File: src/rtl/instr_loader_pkg.sv
// Shared state encoding and constants for the boot-time instruction loader.
// INSTR_LOADER_CHECKSUM_EN adds the CHECK state used for the trailing checksum byte.
package loader_pkg;

    localparam int unsigned WORD_BYTES     = 4;
    localparam int unsigned DEFAULT_ADDR_W = 10;

    typedef enum logic [2:0] {
        ST_IDLE,
        ST_RECV,
        ST_WRITE,
`ifdef INSTR_LOADER_CHECKSUM_EN
        ST_CHECK,
`endif
        ST_RUN,
        ST_ERR
    } state_t;

    // Byte address of word idx; wraps modulo 2^32.
    function automatic logic [31:0] word_addr(input logic [31:0] base, input logic [31:0] idx);
        return base + (idx << 2);
    endfunction

endpackage

File: src/rtl/instr_loader_if.sv
// Byte-stream handshake plus instruction-memory write port of the loader.
// master = loader side, slave = byte source / memory side.
interface instr_loader_if;

    logic        byte_valid_i;
    logic [7:0]  byte_data_i;
    logic        byte_ready_o;
    logic        mem_we_o;
    logic [31:0] mem_addr_o;
    logic [31:0] mem_data_o;

    modport master (
        input  byte_valid_i,
        input  byte_data_i,
        output byte_ready_o,
        output mem_we_o,
        output mem_addr_o,
        output mem_data_o
    );

    modport slave (
        output byte_valid_i,
        output byte_data_i,
        input  byte_ready_o,
        input  mem_we_o,
        input  mem_addr_o,
        input  mem_data_o
    );

endinterface

File: src/rtl/instr_loader_byte_packer.sv
// Assembles little-endian 32-bit words from accepted bytes; word_done_o pulses
// combinationally with the 4th byte so word_o already contains it.
module byte_packer
    import loader_pkg::*;
(
    input  logic        clk_i,
    input  logic        rst_i,
    input  logic        clear_i,
    input  logic        accept_i,
    input  logic [7:0]  byte_i,
    output logic [31:0] word_o,
    output logic        word_done_o
);

    localparam int unsigned      CNT_W = $clog2(WORD_BYTES);
    localparam logic [CNT_W-1:0] LAST  = CNT_W'(WORD_BYTES - 1);

    logic [CNT_W-1:0] cnt_q, cnt_d;
    logic [23:0]      shift_q, shift_d;

    // Newest byte enters at the top, so byte 0 ends up in bits [7:0].
    assign word_o      = {byte_i, shift_q};
    assign word_done_o = accept_i && (cnt_q == LAST);

    always_comb begin
        cnt_d   = cnt_q;
        shift_d = shift_q;
        if (clear_i) begin
            cnt_d   = '0;
            shift_d = '0;
        end else if (accept_i) begin
            cnt_d   = word_done_o ? '0 : cnt_q + CNT_W'(1);
            shift_d = word_o[31:8];
        end
    end

    always_ff @(posedge clk_i or negedge rst_i) begin
        if (!rst_i) begin
            cnt_q   <= '0;
            shift_q <= '0;
        end else begin
            cnt_q   <= cnt_d;
            shift_q <= shift_d;
        end
    end

endmodule

File: src/rtl/instr_loader.sv
// Boot loader: fills instruction memory from a byte stream, then raises start_o.
// Optional trailing XOR checksum byte when INSTR_LOADER_CHECKSUM_EN is defined.
//
// state | meaning
// IDLE  | after reset, waiting for load_i
// RECV  | accepting stream bytes into the packer
// WRITE | one-cycle memory write of the assembled word
// CHECK | accepting the checksum byte (checksum build only)
// RUN   | load complete, CPU released
// ERR   | bad length or checksum; waits for a new load_i
module instr_loader
    import loader_pkg::*;
#(
    parameter int unsigned ADDR_W    = DEFAULT_ADDR_W,
    parameter logic [31:0] BASE_ADDR = 32'h0
) (
    input  logic            clk_i,
    input  logic            rst_i,
    input  logic            load_i,
    input  logic [ADDR_W:0] len_i,
    instr_loader_if.master  bus,
    output logic            start_o,
    output logic            busy_o,
    output logic            err_o
);

    localparam logic [ADDR_W:0] CAP = {1'b1, {ADDR_W{1'b0}}};

    state_t          state_q, state_d;
    logic [ADDR_W:0] len_q;
    logic [ADDR_W:0] word_cnt_q;
    logic            byte_ready_q;
    logic            mem_we_q;
    logic [31:0]     mem_addr_q;
    logic [31:0]     mem_data_q;
    logic            start_q;
    logic            busy_q;
    logic            err_q;

    logic            load_ok;
    logic            len_bad;
    logic            byte_acc;
    logic            recv_acc;
    logic            last_word;
    logic            word_done;
    logic [31:0]     packed_word;
    logic            ready_d;
    logic            busy_d;

    assign load_ok   = load_i && (state_q == ST_IDLE || state_q == ST_RUN || state_q == ST_ERR);
    assign len_bad   = (len_i == '0) || (len_i > CAP);
    assign byte_acc  = bus.byte_valid_i && byte_ready_q;
    assign recv_acc  = byte_acc && (state_q == ST_RECV);
    assign last_word = (word_cnt_q + (ADDR_W+1)'(1)) == len_q;

    byte_packer u_packer (
        .clk_i       (clk_i),
        .rst_i       (rst_i),
        .clear_i     (load_ok),
        .accept_i    (recv_acc),
        .byte_i      (bus.byte_data_i),
        .word_o      (packed_word),
        .word_done_o (word_done)
    );

`ifdef INSTR_LOADER_CHECKSUM_EN
    logic [7:0] xor_q;

    always_ff @(posedge clk_i or negedge rst_i) begin
        if (!rst_i) begin
            xor_q <= '0;
        end else if (load_ok) begin
            xor_q <= '0;
        end else if (recv_acc) begin
            xor_q <= xor_q ^ bus.byte_data_i;
        end
    end
`endif

    always_comb begin
        state_d = state_q;
        case (state_q)
            ST_IDLE, ST_RUN, ST_ERR: begin
                if (load_i) state_d = len_bad ? ST_ERR : ST_RECV;
            end
            ST_RECV: begin
                if (word_done) state_d = ST_WRITE;
            end
            ST_WRITE: begin
                if (last_word) begin
`ifdef INSTR_LOADER_CHECKSUM_EN
                    state_d = ST_CHECK;
`else
                    state_d = ST_RUN;
`endif
                end else begin
                    state_d = ST_RECV;
                end
            end
`ifdef INSTR_LOADER_CHECKSUM_EN
            ST_CHECK: begin
                if (byte_acc) state_d = (bus.byte_data_i == xor_q) ? ST_RUN : ST_ERR;
            end
`endif
            default: state_d = ST_IDLE;
        endcase
    end

    // Outputs are registered from the next state so they line up with it.
    always_comb begin
        ready_d = (state_d == ST_RECV);
        busy_d  = (state_d == ST_RECV) || (state_d == ST_WRITE);
`ifdef INSTR_LOADER_CHECKSUM_EN
        ready_d = ready_d || (state_d == ST_CHECK);
        busy_d  = busy_d  || (state_d == ST_CHECK);
`endif
    end

    always_ff @(posedge clk_i or negedge rst_i) begin
        if (!rst_i) begin
            state_q      <= ST_IDLE;
            len_q        <= '0;
            word_cnt_q   <= '0;
            byte_ready_q <= 1'b0;
            mem_we_q     <= 1'b0;
            mem_addr_q   <= '0;
            mem_data_q   <= '0;
            start_q      <= 1'b0;
            busy_q       <= 1'b0;
            err_q        <= 1'b0;
        end else begin
            state_q      <= state_d;
            byte_ready_q <= ready_d;
            busy_q       <= busy_d;
            start_q      <= (state_d == ST_RUN);
            err_q        <= (state_d == ST_ERR);
            mem_we_q     <= word_done;
            if (word_done) begin
                mem_addr_q <= word_addr(BASE_ADDR, 32'(word_cnt_q));
                mem_data_q <= packed_word;
            end
            if (load_ok && !len_bad) begin
                len_q      <= len_i;
                word_cnt_q <= '0;
            end else if (state_q == ST_WRITE) begin
                word_cnt_q <= word_cnt_q + (ADDR_W+1)'(1);
            end
        end
    end

    assign bus.byte_ready_o = byte_ready_q;
    assign bus.mem_we_o     = mem_we_q;
    assign bus.mem_addr_o   = mem_addr_q;
    assign bus.mem_data_o   = mem_data_q;
    assign start_o          = start_q;
    assign busy_o           = busy_q;
    assign err_o            = err_q;

endmodule

File: src/flat_wrapper.sv
// flat-port wrapper written by rule: the top's interface ports become plain ports
module instr_loader_flat import loader_pkg::*;
#(
    parameter int unsigned ADDR_W    = DEFAULT_ADDR_W,
    parameter logic [31:0] BASE_ADDR = 32'h0
)
  (clk_i, rst_i, load_i, len_i, start_o, busy_o, err_o, bus_byte_valid_i, bus_byte_data_i, bus_byte_ready_o, bus_mem_we_o, bus_mem_addr_o, bus_mem_data_o);
  instr_loader_if bus_i ();
  input  logic clk_i;
  input  logic rst_i;
  input  logic load_i;
  input  logic [ADDR_W:0] len_i;
  output logic start_o;
  output logic busy_o;
  output logic err_o;
  input wire logic [$bits(bus_i.byte_valid_i)-1:0] bus_byte_valid_i;
  input wire logic [$bits(bus_i.byte_data_i)-1:0] bus_byte_data_i;
  output wire logic [$bits(bus_i.byte_ready_o)-1:0] bus_byte_ready_o;
  output wire logic [$bits(bus_i.mem_we_o)-1:0] bus_mem_we_o;
  output wire logic [$bits(bus_i.mem_addr_o)-1:0] bus_mem_addr_o;
  output wire logic [$bits(bus_i.mem_data_o)-1:0] bus_mem_data_o;
  assign bus_i.byte_valid_i = bus_byte_valid_i;
  assign bus_i.byte_data_i = bus_byte_data_i;
  assign bus_byte_ready_o = bus_i.byte_ready_o;
  assign bus_mem_we_o = bus_i.mem_we_o;
  assign bus_mem_addr_o = bus_i.mem_addr_o;
  assign bus_mem_data_o = bus_i.mem_data_o;
  instr_loader #(.ADDR_W(ADDR_W), .BASE_ADDR(BASE_ADDR)) u_core (.clk_i(clk_i), .rst_i(rst_i), .load_i(load_i), .len_i(len_i), .bus(bus_i), .start_o(start_o), .busy_o(busy_o), .err_o(err_o));
endmodule
File: config.mk
export PLATFORM = asap7
export DESIGN_NAME = instr_loader_flat
export DESIGN_NICKNAME = d
export VERILOG_FILES = /design/src/rtl/instr_loader_pkg.sv /design/src/rtl/instr_loader_if.sv /design/src/rtl/instr_loader_byte_packer.sv /design/src/rtl/instr_loader.sv /design/src/flat_wrapper.sv
export SDC_FILE = /design/constraint.sdc
export NUM_CORES = 1
export LEC_CHECK = 0
export ABC_AREA = 1
export BUFFER_PORTS_ARGS = -buffer_cell BUFx2_ASAP7_75t_R
export CAP_MARGIN = 10
export CELL_PAD_IN_SITES_DETAIL_PLACEMENT = 1
export CELL_PAD_IN_SITES_GLOBAL_PLACEMENT = 2
export CORE_ASPECT_RATIO = 0.6
export CORE_MARGIN = 2.5
export CORE_UTILIZATION = 34
export CORNER = WC
export CTS_CLUSTER_SIZE = 40
export DETAILED_ROUTE_END_ITERATION = 8
export MAX_ROUTING_LAYER = M5
export PLACE_DENSITY_LB_ADDON = 0.1
export SLEW_MARGIN = 20
export SYNTH_ARGS = -nofsm -noshare
export SYNTH_HDL_FRONTEND = slang
export SYNTH_HIERARCHICAL = 1
export SYNTH_MINIMUM_KEEP_SIZE = 0
export SYNTH_SLANG_ARGS = --single-unit
File: constraint.sdc
# times in ps, capacitances in fF
create_clock -name clk_i -period 450 [get_ports clk_i]
set_clock_uncertainty 20 [all_clocks]
set_input_delay 22.5 -clock clk_i [delete_from_list [all_inputs] [get_ports clk_i]]
set_output_delay 22.5 -clock clk_i [all_outputs]
set_load 2 [all_outputs]
==> results of run 1 <==
metrics by stage:
step                  util  total power (uW)  setup WS, ps  std cells
finish              0.4502             574.3        -33.29        867
global route        0.4502             599.8        -52.08        867
CTS                 0.4462             576.0        -37.16        861
detailed placement  0.4109             449.3        -39.13        775
global placement    0.4109             447.8        -27.31        775
floorplan                -             401.3        -39.23        623
sequential cells by signal, summed over array words and instances, names as in the netlist:
signal / count
u_core/bus.byte_ready_o: 1
u_core/err_o: 1
u_core/start_o: 1
u_core/state_q: 2
u_core/bus.mem_data_o: 32
u_core/u_packer/cnt_q: 2
u_core/bus.mem_addr_o: 11
u_core/u_packer/shift_q: 24
u_core/len_q: 11
u_core/bus.mem_we_o: 1
u_core/word_cnt_q: 11
u_core/busy_o: 1
worst paths after layout:
path,start,endpoint,slack (ps)
setup / recovery,u_core/word_cnt_q[0],u_core/busy_o,-33
hold / removal,rst_i,u_core/state_q[1],7
setup reg to reg,u_core/word_cnt_q[0],u_core/busy_o,-33
hold reg to reg,u_core/u_packer/shift_q[3],u_core/u_packer/shift_q[3],64
max in group asynchronous,rst_i,u_core/bus.mem_addr_o[4],333
min in group clk_i,len_i[0],u_core/len_q[0],11
Yosys cell counts:
| library cell | count | area, um^2 |
|---|---|---|
| AND2x2 | 10 | 0.8748 |
| NAND3x2 | 1 | 0.2916 |
| BUFx3 | 1 | 0.08748 |
| OA211x2 | 6 | 0.6998 |
| BUFx6f | 4 | 0.5832 |
| AND4x1 | 1 | 0.1021 |
| XOR2x2 | 14 | 2.245 |
| OA21x2 | 4 | 0.4082 |
| AO21x1 | 57 | 4.986 |
| NAND2x2 | 3 | 0.4374 |
| AOI22x1 | 1 | 0.1458 |
| BUFx2 | 45 | 3.281 |
| AND3x1 | 2 | 0.1750 |
| DFFASRHQNx1 | 98 | 37.15 |
| NOR2x2 | 5 | 0.7290 |
| OAI21x1 | 9 | 1.050 |
| NAND2x1 | 18 | 1.575 |
| NOR2x1 | 56 | 4.899 |
| NOR3x1 | 2 | 0.3208 |
| AOI21x1 | 6 | 0.6998 |
| XNOR2x2 | 1 | 0.1604 |
| BUFx12f | 3 | 0.7873 |
| OR4x1 | 1 | 0.1021 |
| INVx2 | 3 | 0.1750 |
| TIEHIx1 | 2 | 0.08748 |
| OR2x2 | 2 | 0.1750 |
| OAI22x1 | 28 | 4.082 |
| TIELOx1 | 1 | 0.04374 |
| NAND3x1 | 4 | 0.6415 |
| XOR2x1 | 1 | 0.1750 |
| OR3x1 | 4 | 0.3499 |
| INVx1 | 113 | 4.943 |
| AND3x2 | 1 | 0.1021 |
routing by layer:
metal / part of all wire / wire, um / GRT usage
M2: 0.45 / 791 / 0.1327
M3: 0.41 / 719 / 0.09384
M4: 0.091 / 160 / 0.02572
M7: 0 / 0 / -
M5: 0.053 / 93 / 0.02025
M6: 0 / 0 / -
cells by family (layout without fill, tap and decap cells):
logic type / after synthesis / count (layout)
AO/OA/AOI/OAI: 111 / 111
XOR/XNOR: 16 / 16
buffers and inverters: 169 / 331
flip-flops: 98 / 98
other: 3 / 119
AND/OR/NAND/NOR: 110 / 110
worst max-delay path, cell delays in order (launching register included):
cell,delay [ps]
DFFASRHQNx1,114
NOR2x2,47
NAND3x2,35
BUFx2,40
OAI21x1,20
NAND2x1,21
XOR2x2,53
NAND3x1,18
OAI21x1,41
XOR2x1,42
power breakdown:
part | switching (uW) | total, uW | internal (uW)
clock | 63.3 | 117 | 53.9
combinational | 104 | 209 | 105
sequential | 29.3 | 248 | 218
cells in the final DEF (no fill, tap or decap), types with 8 or more instances in the layout:
cell         synthesis  layout
OAI21x1              9       9
XOR2x2              14      14
DFFASRHQNx1         98      98
BUFx6f               4      14
NAND2x1             18      18
OAI22x1             28      28
AND2x2              10       8
TIEHIx1              2      98
TIELOx1              1      21
BUFx4                0      11
AO21x1              57      57
NOR2x1              56      56
INVx1              113     110
BUFx2               45     175
final cells by class:
type | instances | area [um^2] | area share
flip-flops and latches | 98 | 37.15 | 0.3967
multi-input cells | 237 | 25.66 | 0.2740
repair buffers | 201 | 16.34 | 0.1745
tie cells | 119 | 5.205 | 0.05558
inverters | 116 | 5.161 | 0.05511
well taps | 82 | 2.391 | 0.02553
clock buffers | 13 | 1.648 | 0.01759
clock inverters | 1 | 0.08748 | 0.0009341
repair_timing:
action                                 in CTS  in global routing
setup endpoints to repair                   8                 50
cloned                                      1                  1
pin swaps                                   4                  6
hold buffers                               66                  0
endpoints found under the hold margin      85                  0
setup buffers                               5                  5
==> metrics.txt, run 1 <==
outcome finished, violations left; failing checks setup timing; area delta synth->final 29.05%; CTS tree built; gr usage total 0.07191; hpwl dp 1343 um; CTS Buf Count 9; first-pass GRT wire length 2708 um; Vias per Instance roughly 5.9; Highest Clock Rate around 2100 MHz; I/O Pins 92; Syn Area/Cell 0.1431 um^2; fin crit period 483.3 ps; Fin. Hold Viols 0; Syn Std Cell Area 72.57 um^2; CTS H-tree lvls 3; final setup margin -33.29 ps; Finished Cell Area 93.65 um^2; Pwr Density 6132 nW/um^2; Die Ht 16.32 um; placed cell area 85.48 um^2; Yosys warning count 34; Netlist cell types 33; Total Wirelength 1764 um; Yosys reg bits 98; worst skew pair latency 97 ps; Worst EP required just under 500 ps; GRT overflow 0; critical path class flip-flop to flip-flop; share of post-route cells with drive strength above 1 0.3427; worst slew pin tran between 150 and 200 ps; Pre-antenna DRT Iters 4; drt wl/cell a little over 2 um; nets 805; clock slew at the register clock pins of the worst setup and hold paths 42 ps; Mapped Cells 507; final setup violation count 3; width of the die 23.86 um; clock root cell BUFx4; Setup crit end kind flip-flop; Tightest Hold Check Type primary input to async pin; post-synthesis sequential area ratio 0.5120; DRC 0; post-route ant nets 0; fill count 1405; largest family of logic cells by synthesized area compound AO/OA/AOI/OAI gates; max-slew violations 0; core box area 208.0 um^2; setup tns final -90.99 ps; Adder-Cell Fraction of Synth Area 0; RSZ-0062 raised after global routing yes; Arrival @ worst endpoint roughly 530 ps; Die ar. 389.3 um^2; Worst slew margin 0.5254; peak supply drop 0.001725 V; pin count of the biggest net entering global routing 54; CP Max Fanout 5; R2R depth 9; post-route clock period utilization 1.074; vias in the first global route 4910; Leak about 1 uW; WHS between 7 and 8 ps; number of max-cap violations 0; via count 5083; Max Root-Sink Buffers 2; Starting Density 0.3488; simple-gate share of the synthesized area 0.1485; drt initial violations 104; diodes inserted 0; Critical Path Source Type flip-flop; GP Congestion 0.5875; # port buffers 70; area fraction in compound gates after synthesis 0.1664; number of cell rows a little over 40; XOR/XNOR Fraction of Synth Area 0.03556; clock sinks 98
Note: power is estimated with default switching activity, not from simulation.
==> run 2, diff against run 1 <==
Settings changed: CORE_MARGIN 2.5 to 1.
==> run 2 against run 1 <==
  * The flow still finishes with violations (setup timing)
  * Via count down 1.1%
  * Routed wire length down 10%
  * Fmax down 0.67%
  * Utilization down 0.33 points
  * First-iteration DRC count up 40%
  * Register-to-register slack worse by 3 ps
  * Sequential power about the same
  * Largest cell class unchanged
==> metrics.txt, run 2 (synthesis gave the netlist of run 1 again) <==
clock root cell BUFx4 (unchanged); final setup margin -36.56 ps (was -33.29 ps); commonest non-fill, non-tap cell in the layout BUFx2 (unchanged); Leak 0.9999 uW (was 1.022 uW); Die ar. 277.8 um^2 (was 389.3 um^2); pin count of the biggest net entering global routing 50 (was 54); Pre-antenna DRT Iters 4 (unchanged); sw frac 0.3453 (was 0.3421); # port buffers 70 (unchanged); Clock power frac 0.192 (was 0.204); Critical Path Source Type flip-flop (unchanged); Worst EP required 498 ps (was 496 ps); number of cell rows 41 (unchanged); Setup crit end kind flip-flop (unchanged); critical path class flip-flop to flip-flop (unchanged); I/O Pins 92 (unchanged); Reg power frac 0.436 (was 0.432); CTS H-tree lvls 3 (unchanged); width of the die 20.86 um (was 23.86 um); RSZ-0062 raised after global routing yes (unchanged); outcome finished, violations left (unchanged); Highest Clock Rate 2055 MHz (was 2069 MHz); via count 5025 (was 5083); worst slew pin tran 119.4 ps (was 151.9 ps); slowest CP cell DFFASRHQNx1 (unchanged); critical path's top delay family XOR/XNOR gates (was simple AND/OR/NAND/NOR gates); Die Ht 13.32 um (was 16.32 um); GRT overflow 0 (unchanged); max FFs per register 32 (unchanged); CP peak stage delay 115 ps (was 114 ps); r2r startpoint u_core/word_cnt_q[1] (was u_core/word_cnt_q[0]); Starting Density 0.3488 (unchanged); crit path buf inv count 1 (unchanged); internal power 371.6 uW (was 376.8 uW); max-slew violations 0 (unchanged); Worst slew margin 0.6269 (was 0.5254); core box area 208.0 um^2 (unchanged); clock sinks 98 (unchanged); vias in the first global route 4915 (was 4910); r2r setup slk -37 ps (was -33 ps); DRC 0 (unchanged); GP Congestion 0.5982 (was 0.5875); Pwr Density 6123 nW/um^2 (was 6132 nW/um^2); worst skew pair latency 97 ps (about the same); hpwl dp 1175 um (was 1343 um); Psw 196.5 uW (about the same); HP Start load_i; Tightest Hold Check Type primary input to flip-flop (was primary input to async pin); CP Max Fanout 4 (was 5); Vias per Instance 5.843 (was 5.863); total power 569.2 uW (was 574.3 uW); CTS tree built (unchanged); peak supply drop 0.001776 V (was 0.001725 V); area delta synth->final 28.11% (was 29.05%); CTS Buf Count 9 (unchanged); gr usage total 0.09359 (was 0.07191); most frequent cells in the layout BUFx2 (173), INVx1 (110), DFFASRHQNx1 (98), TIEHIx1 (98), AO21x1 (57) (was BUFx2 (175), INVx1 (110), DFFASRHQNx1 (98), TIEHIx1 (98), AO21x1 (57)); failing checks setup timing (unchanged); post-route clock period utilization 1.081 (was 1.074); fin crit period 486.6 ps (was 483.3 ps); number of max-cap violations 0 (unchanged); most frequent CP cell XOR2x2 (was OAI21x1); Arrival @ worst endpoint 534 ps (was 530 ps); crit path cell chain BUFx2, XOR2x2, XOR2x2, NOR2x1, NAND2x1, NOR3x1, NAND3x1, OAI21x1, XOR2x1 (was NOR2x2, NAND3x2, BUFx2, OAI21x1, NAND2x1, XOR2x2, NAND3x1, OAI21x1, XOR2x1); share of post-route cells with drive strength above 1 0.3368 (was 0.3427); final setup violation count 3 (unchanged); Finished Cell Area 92.96 um^2 (was 93.65 um^2); drt wl/cell 1.843 um (was 2.035 um); drt initial violations 146 (was 104); Fin. Hold Viols 0 (unchanged); Worst Setup SP u_core/word_cnt_q[1] (was u_core/word_cnt_q[0]); clock slew at the register clock pins of the worst setup and hold paths 41 ps (was 42 ps); Total Wirelength 1585 um (was 1764 um); setup tns final -96.28 ps (was -90.99 ps); Max Root-Sink Buffers 2 (unchanged); Comb pwr share 0.372 (was 0.364); nets 797 (was 805); first-pass GRT wire length 2531 um (was 2708 um); post-route ant nets 0 (unchanged); placed cell area 85.16 um^2 (was 85.48 um^2); diodes inserted 0 (unchanged)
[run 2: cell types whose count changed in the layout (fill, tap and decap cells not counted), sizes merged]
cell	previous run	this run
INV	117	118
BUF	214	206
[run 2: final timing paths]
check	cells past startpoint	end
worst max-delay path	9	u_core/busy_o
worst min-delay path	5	u_core/state_q[1]
worst max register to register	9	u_core/busy_o
worst min register to register	1	u_core/u_packer/shift_q[1]
max in group asynchronous	5	u_core/bus.mem_data_o[12]
min in group asynchronous	5	u_core/bus.mem_data_o[1]
[run 2: routing by layer]
metal	routed length (um)	up-vias	track usage
M5	37	0	0.01601
M1	-	1927	-
M2	793	2826	0.1962
M4	118	51	0.02391
M6	0	0	-
M7	0	-	-
M3	636	221	0.1193
[run 2: timing repair]
item,in CTS,in global routing
hold buffers,65,0
pin swaps,5,4
endpoints found under the setup margin,4,49
hold endpoints to repair,80,0
setup buffers,2,4
cloned,0,1
[run 2: per-stage QoR]
step / worst slack, ps / std cells / utilization / hold WS (ps)
4_1_cts: -36.53 / 855 / 0.4410 / 2.980
3_3_place_gp: -23.43 / 773 / 0.4094 / 37.25
2_1_floorplan: -39.23 / 623 / - / -25.75
5_1_grt: -56.16 / 860 / 0.4469 / 2.776
3_5_place_dp: -33.91 / 773 / 0.4094 / 37.85
6_report: -36.56 / 860 / 0.4469 / 7.477
[run 2: final cells by class]
| cell class | instances | area [um^2] |
|---|---|---|
| Fill cell | 1382 | 115.1 |
| Sequential cell | 98 | 37.15 |
| Multi-Input combinational cell | 237 | 25.63 |
| Timing Repair Buffer | 193 | 15.86 |
| Tie cell | 119 | 5.205 |
| Inverter | 116 | 5.161 |
| Tap cell | 82 | 2.391 |
| Clock buffer | 13 | 1.414 |
| Clock inverter | 2 | 0.1458 |
[run 2: worst reg2reg max path: cells and delay by family, from the launching register on]
family                 cells  stage delay, ps
buffers and inverters      1              51
XOR/XNOR                   3             144
AND/OR/NAND/NOR            4              86
AO/OA/AOI/OAI              1              41
flip-flops                 1             115
[run 2: power groups by stage]
stage / combinational, uW / clock (uW) / sequential (uW)
6_report: 212 / 109 / 248
5_1_grt: 225 / 118 / 251
4_1_cts: 201 / 112 / 249
3_5_place_dp: 192 / 0 / 254
3_3_place_gp: 191 / 0 / 254
2_1_floorplan: 153 / 0 / 249
==> run 3, diff against run 2 <==
Settings changed: ABC_AREA 1 to 0, CORE_UTILIZATION 34 to 35.
==> run 3 against run 2 <==
  * The run still ends with setup timing unresolved
  * Fmax decreased by 2.4%
  * Routed wire length increased by 9.1%
  * Synthesized area increased by 2.7%
  * Global-route usage increased by 0.25 points
  * Count of clock-buffer cells in the layout decreased by 4
  * Non-clock buffer count increased by 37
  * Combinational power decreased by 8%
  * Design area increased by 6.3%
  * Sequential cell count unchanged
  * Sequential share of layout area decreased by 2.4 points
  * Critical path type unchanged
  * Largest cell class unchanged
  * Largest power group unchanged
==> metrics.txt, run 3 <==
leading area contributor after synthesis DFFASRHQNx1 (unchanged); clock sinks 98 (unchanged); post-synthesis sequential area ratio 0.4984 (was 0.5120); number of cell rows 41 (unchanged); post-route ant nets 0 (unchanged); drt initial violations 130 (was 146); max-slew violations 0 (unchanged); CTS Buf Count 9 (unchanged); number of max-cap violations 0 (unchanged); Leak 1.295 uW (was 0.9999 uW); Worst Setup SP u_core/word_cnt_q[3] (was u_core/word_cnt_q[1]); clock root cell BUFx4 (unchanged); Total Wirelength 1730 um (was 1585 um); GP Congestion 0.6262 (was 0.5982); Pwr Density 5594 nW/um^2 (was 6123 nW/um^2); Die Ht 13.30 um (was 13.32 um); cell with the most instances after synthesis DFFASRHQNx1 (was INVx1); placed insts 764 (was 773); GRT overflow 0 (unchanged); FF-to-FF End u_core/word_cnt_q[9] (was u_core/busy_o); Fin. Hold Viols 0 (unchanged); Worst EP required 503 ps (was 498 ps); failing checks setup timing (unchanged); nets 816 (was 797); Synth top area share 0.4984 (was 0.5120); drt wl/cell 1.966 um (was 1.843 um); gr usage total 0.09614 (was 0.09359); Layout Cells excl Fill 880 (was 860); ys flop type DFFASRHQNx1 (unchanged); CP Max Fanout 8 (was 4); hpwl dp 1184 um (was 1175 um); Arrival @ worst endpoint 552 ps (was 534 ps); peak supply drop 0.001623 V (was 0.001776 V); HP Start len_i[9] (was load_i); Vias per Instance 5.964 (was 5.843); top post-synthesis cells by count DFFASRHQNx1 (98), INVx1 (81), BUFx2 (62) (was INVx1 (113), DFFASRHQNx1 (98), AO21x1 (57)); via count 5248 (was 5025); worst skew pair latency 99 ps (was 97 ps); area delta synth->final 32.61% (was 28.11%); most frequent cells in the layout BUFx2 (177), DFFASRHQNx1 (98), TIEHIx1 (98) (was BUFx2 (173), INVx1 (110), DFFASRHQNx1 (98), TIEHIx1 (98), AO21x1 (57)); Hold EP u_core/len_q[9] (was u_core/state_q[1]); vias in the first global route 4957 (was 4915); post-route clock period utilization 1.108 (was 1.081); Pre-antenna DRT Iters 4 (unchanged); max FFs per register 32 (unchanged); Netlist cell types 27 (was 33); Yosys reg bits 98 (unchanged); r2r startpoint u_core/word_cnt_q[3] (was u_core/word_cnt_q[1]); total power 552.9 uW (was 569.2 uW); Synth async-reset ratio 1.000 (unchanged); Tightest Hold Check Type primary input to flip-flop (unchanged); Critical Path Source Type flip-flop (unchanged); Syn Area/Cell 0.1436 um^2 (was 0.1431 um^2); CTS H-tree lvls 3 (unchanged); r2r setup slk -49 ps (was -37 ps); DRC 0 (unchanged); final setup violation count 58 (was 3); I/O Pins 92 (unchanged); clock slew at the register clock pins of the worst setup and hold paths 48 ps (was 41 ps); Worst slew margin 0.6263 (was 0.6269); Die ar. 277.2 um^2 (was 277.8 um^2); diodes inserted 0 (unchanged); commonest non-fill, non-tap cell in the layout BUFx2 (unchanged); worst slew pin tran 119.6 ps (was 119.4 ps); final setup margin -48.77 ps (was -36.56 ps); Highest Clock Rate 2005 MHz (was 2055 MHz); pin count of the biggest net entering global routing 39 (was 50); Setup crit end kind flip-flop (unchanged); Max Root-Sink Buffers 2 (unchanged); Mapped Cells 519 (was 507); Yosys warning count 34 (unchanged); critical path class flip-flop to flip-flop (unchanged); Hold Crit Depth 5 (unchanged); R2R depth 7 (was 9); CTS tree built (unchanged); share of post-route cells with drive strength above 1 0.4198 (was 0.3368); synth top area cells DFFASRHQNx1 (50%), BUFx2 (6.1%), AO21x1 (5.4%), NOR2x1 (5.2%), NAND2x1 (5.0%) (was DFFASRHQNx1 (51%), AO21x1 (6.9%), INVx1 (6.8%), NOR2x1 (6.8%), OAI22x1 (5.6%)); first-pass GRT wire length 2590 um (was 2531 um); Starting Density 0.3583 (was 0.3488); fin crit period 498.8 ps (was 486.6 ps); RSZ-0062 raised after global routing yes (unchanged); # port buffers 70 (unchanged); Syn Std Cell Area 74.53 um^2 (was 72.57 um^2); core box area 208.0 um^2 (unchanged); outcome finished, violations left (unchanged); width of the die 20.84 um (was 20.86 um)
-- run 3: through the flow --
step                      setup slack (ps)  TNS, ps  cell area [um^2]    util  hold WS (ps)
final                               -48.77    -1594             98.84  0.4751         7.434
after global routing                -57.71    -2215             98.84  0.4751       0.06530
after CTS                           -47.18    -1436             93.31  0.4486        0.5844
after global placement              -57.82    -1237             84.65  0.4069         36.78
after detailed placement            -68.76    -1560             84.65  0.4069         37.94
after floorplan                     -126.6    -4957             79.99       -        -25.75
-- run 3: kinds of logic (layout without fill, tap and decap cells) --
| logic type | after synthesis | in the layout | share of synthesized area |
|---|---|---|---|
| AO/OA/AOI/OAI | 93 | 93 | 0.1248 |
| other | 3 | 119 | 0.001761 |
| AND/OR/NAND/NOR | 132 | 132 | 0.1585 |
| buffers and inverters | 165 | 328 | 0.1557 |
| flip-flops | 98 | 98 | 0.4984 |
| XOR/XNOR | 28 | 28 | 0.06084 |
-- run 3: worst max-delay path by stage --
stage / to / slack, ps / cells after the start
3_3_place_gp: u_core/state_q[1] / -58 / 7
5_1_grt: u_core/bus.mem_data_o[5] / -58 / 11
2_1_floorplan: u_core/busy_o / -127 / 13
4_1_cts: u_core/busy_o / -47 / 7
6_report: u_core/word_cnt_q[9] / -49 / 7
3_5_place_dp: u_core/busy_o / -69 / 7
-- run 3: cell type report --
type | count | area [um^2]
Tap cell | 82 | 2.391
Tie cell | 119 | 5.205
Inverter | 82 | 3.864
Clock buffer | 9 | 0.9185
Multi-Input combinational cell | 253 | 26.08
Clock inverter | 7 | 1.166
Sequential cell | 98 | 37.15
Fill cell | 1422 | 109.2
Timing Repair Buffer | 230 | 22.06
-- run 3: critical path: stages, from the launching register on --
cell and delay, ps:
DFFASRHQNx1 115, OR4x2 93, OR2x2 49, BUFx6f 28
OR3x1 49, OR2x2 41, XOR2x2 48, AND2x2 28
-- run 3: metal layers --
metal,vias up,share of wire,routed length [um],global-route usage
M2,2965,0.49,840,0.1982
M6,0,0,0,-
M1,1982,-,-,-
M3,246,0.41,714,0.1245
M5,0,0.025,44,0.01725
M4,55,0.076,131,0.02546
M7,-,0,0,-
-- run 3: where the power goes --
part | switching (uW) | internal (uW) | total [uW]
sequential | 30.7 | 212 | 243
clock | 77.4 | 37.3 | 115
combinational | 87.8 | 106 | 195
total | 196 | 356 | 553
-- run 3: timing repair --
action / in CTS / in global routing
pin swaps: 16 / 19
hold endpoints to repair: 65 / 12
cloned: 0 / 8
setup endpoints to repair: 71 / 68
setup buffers: 8 / 11
hold buffers: 65 / 9
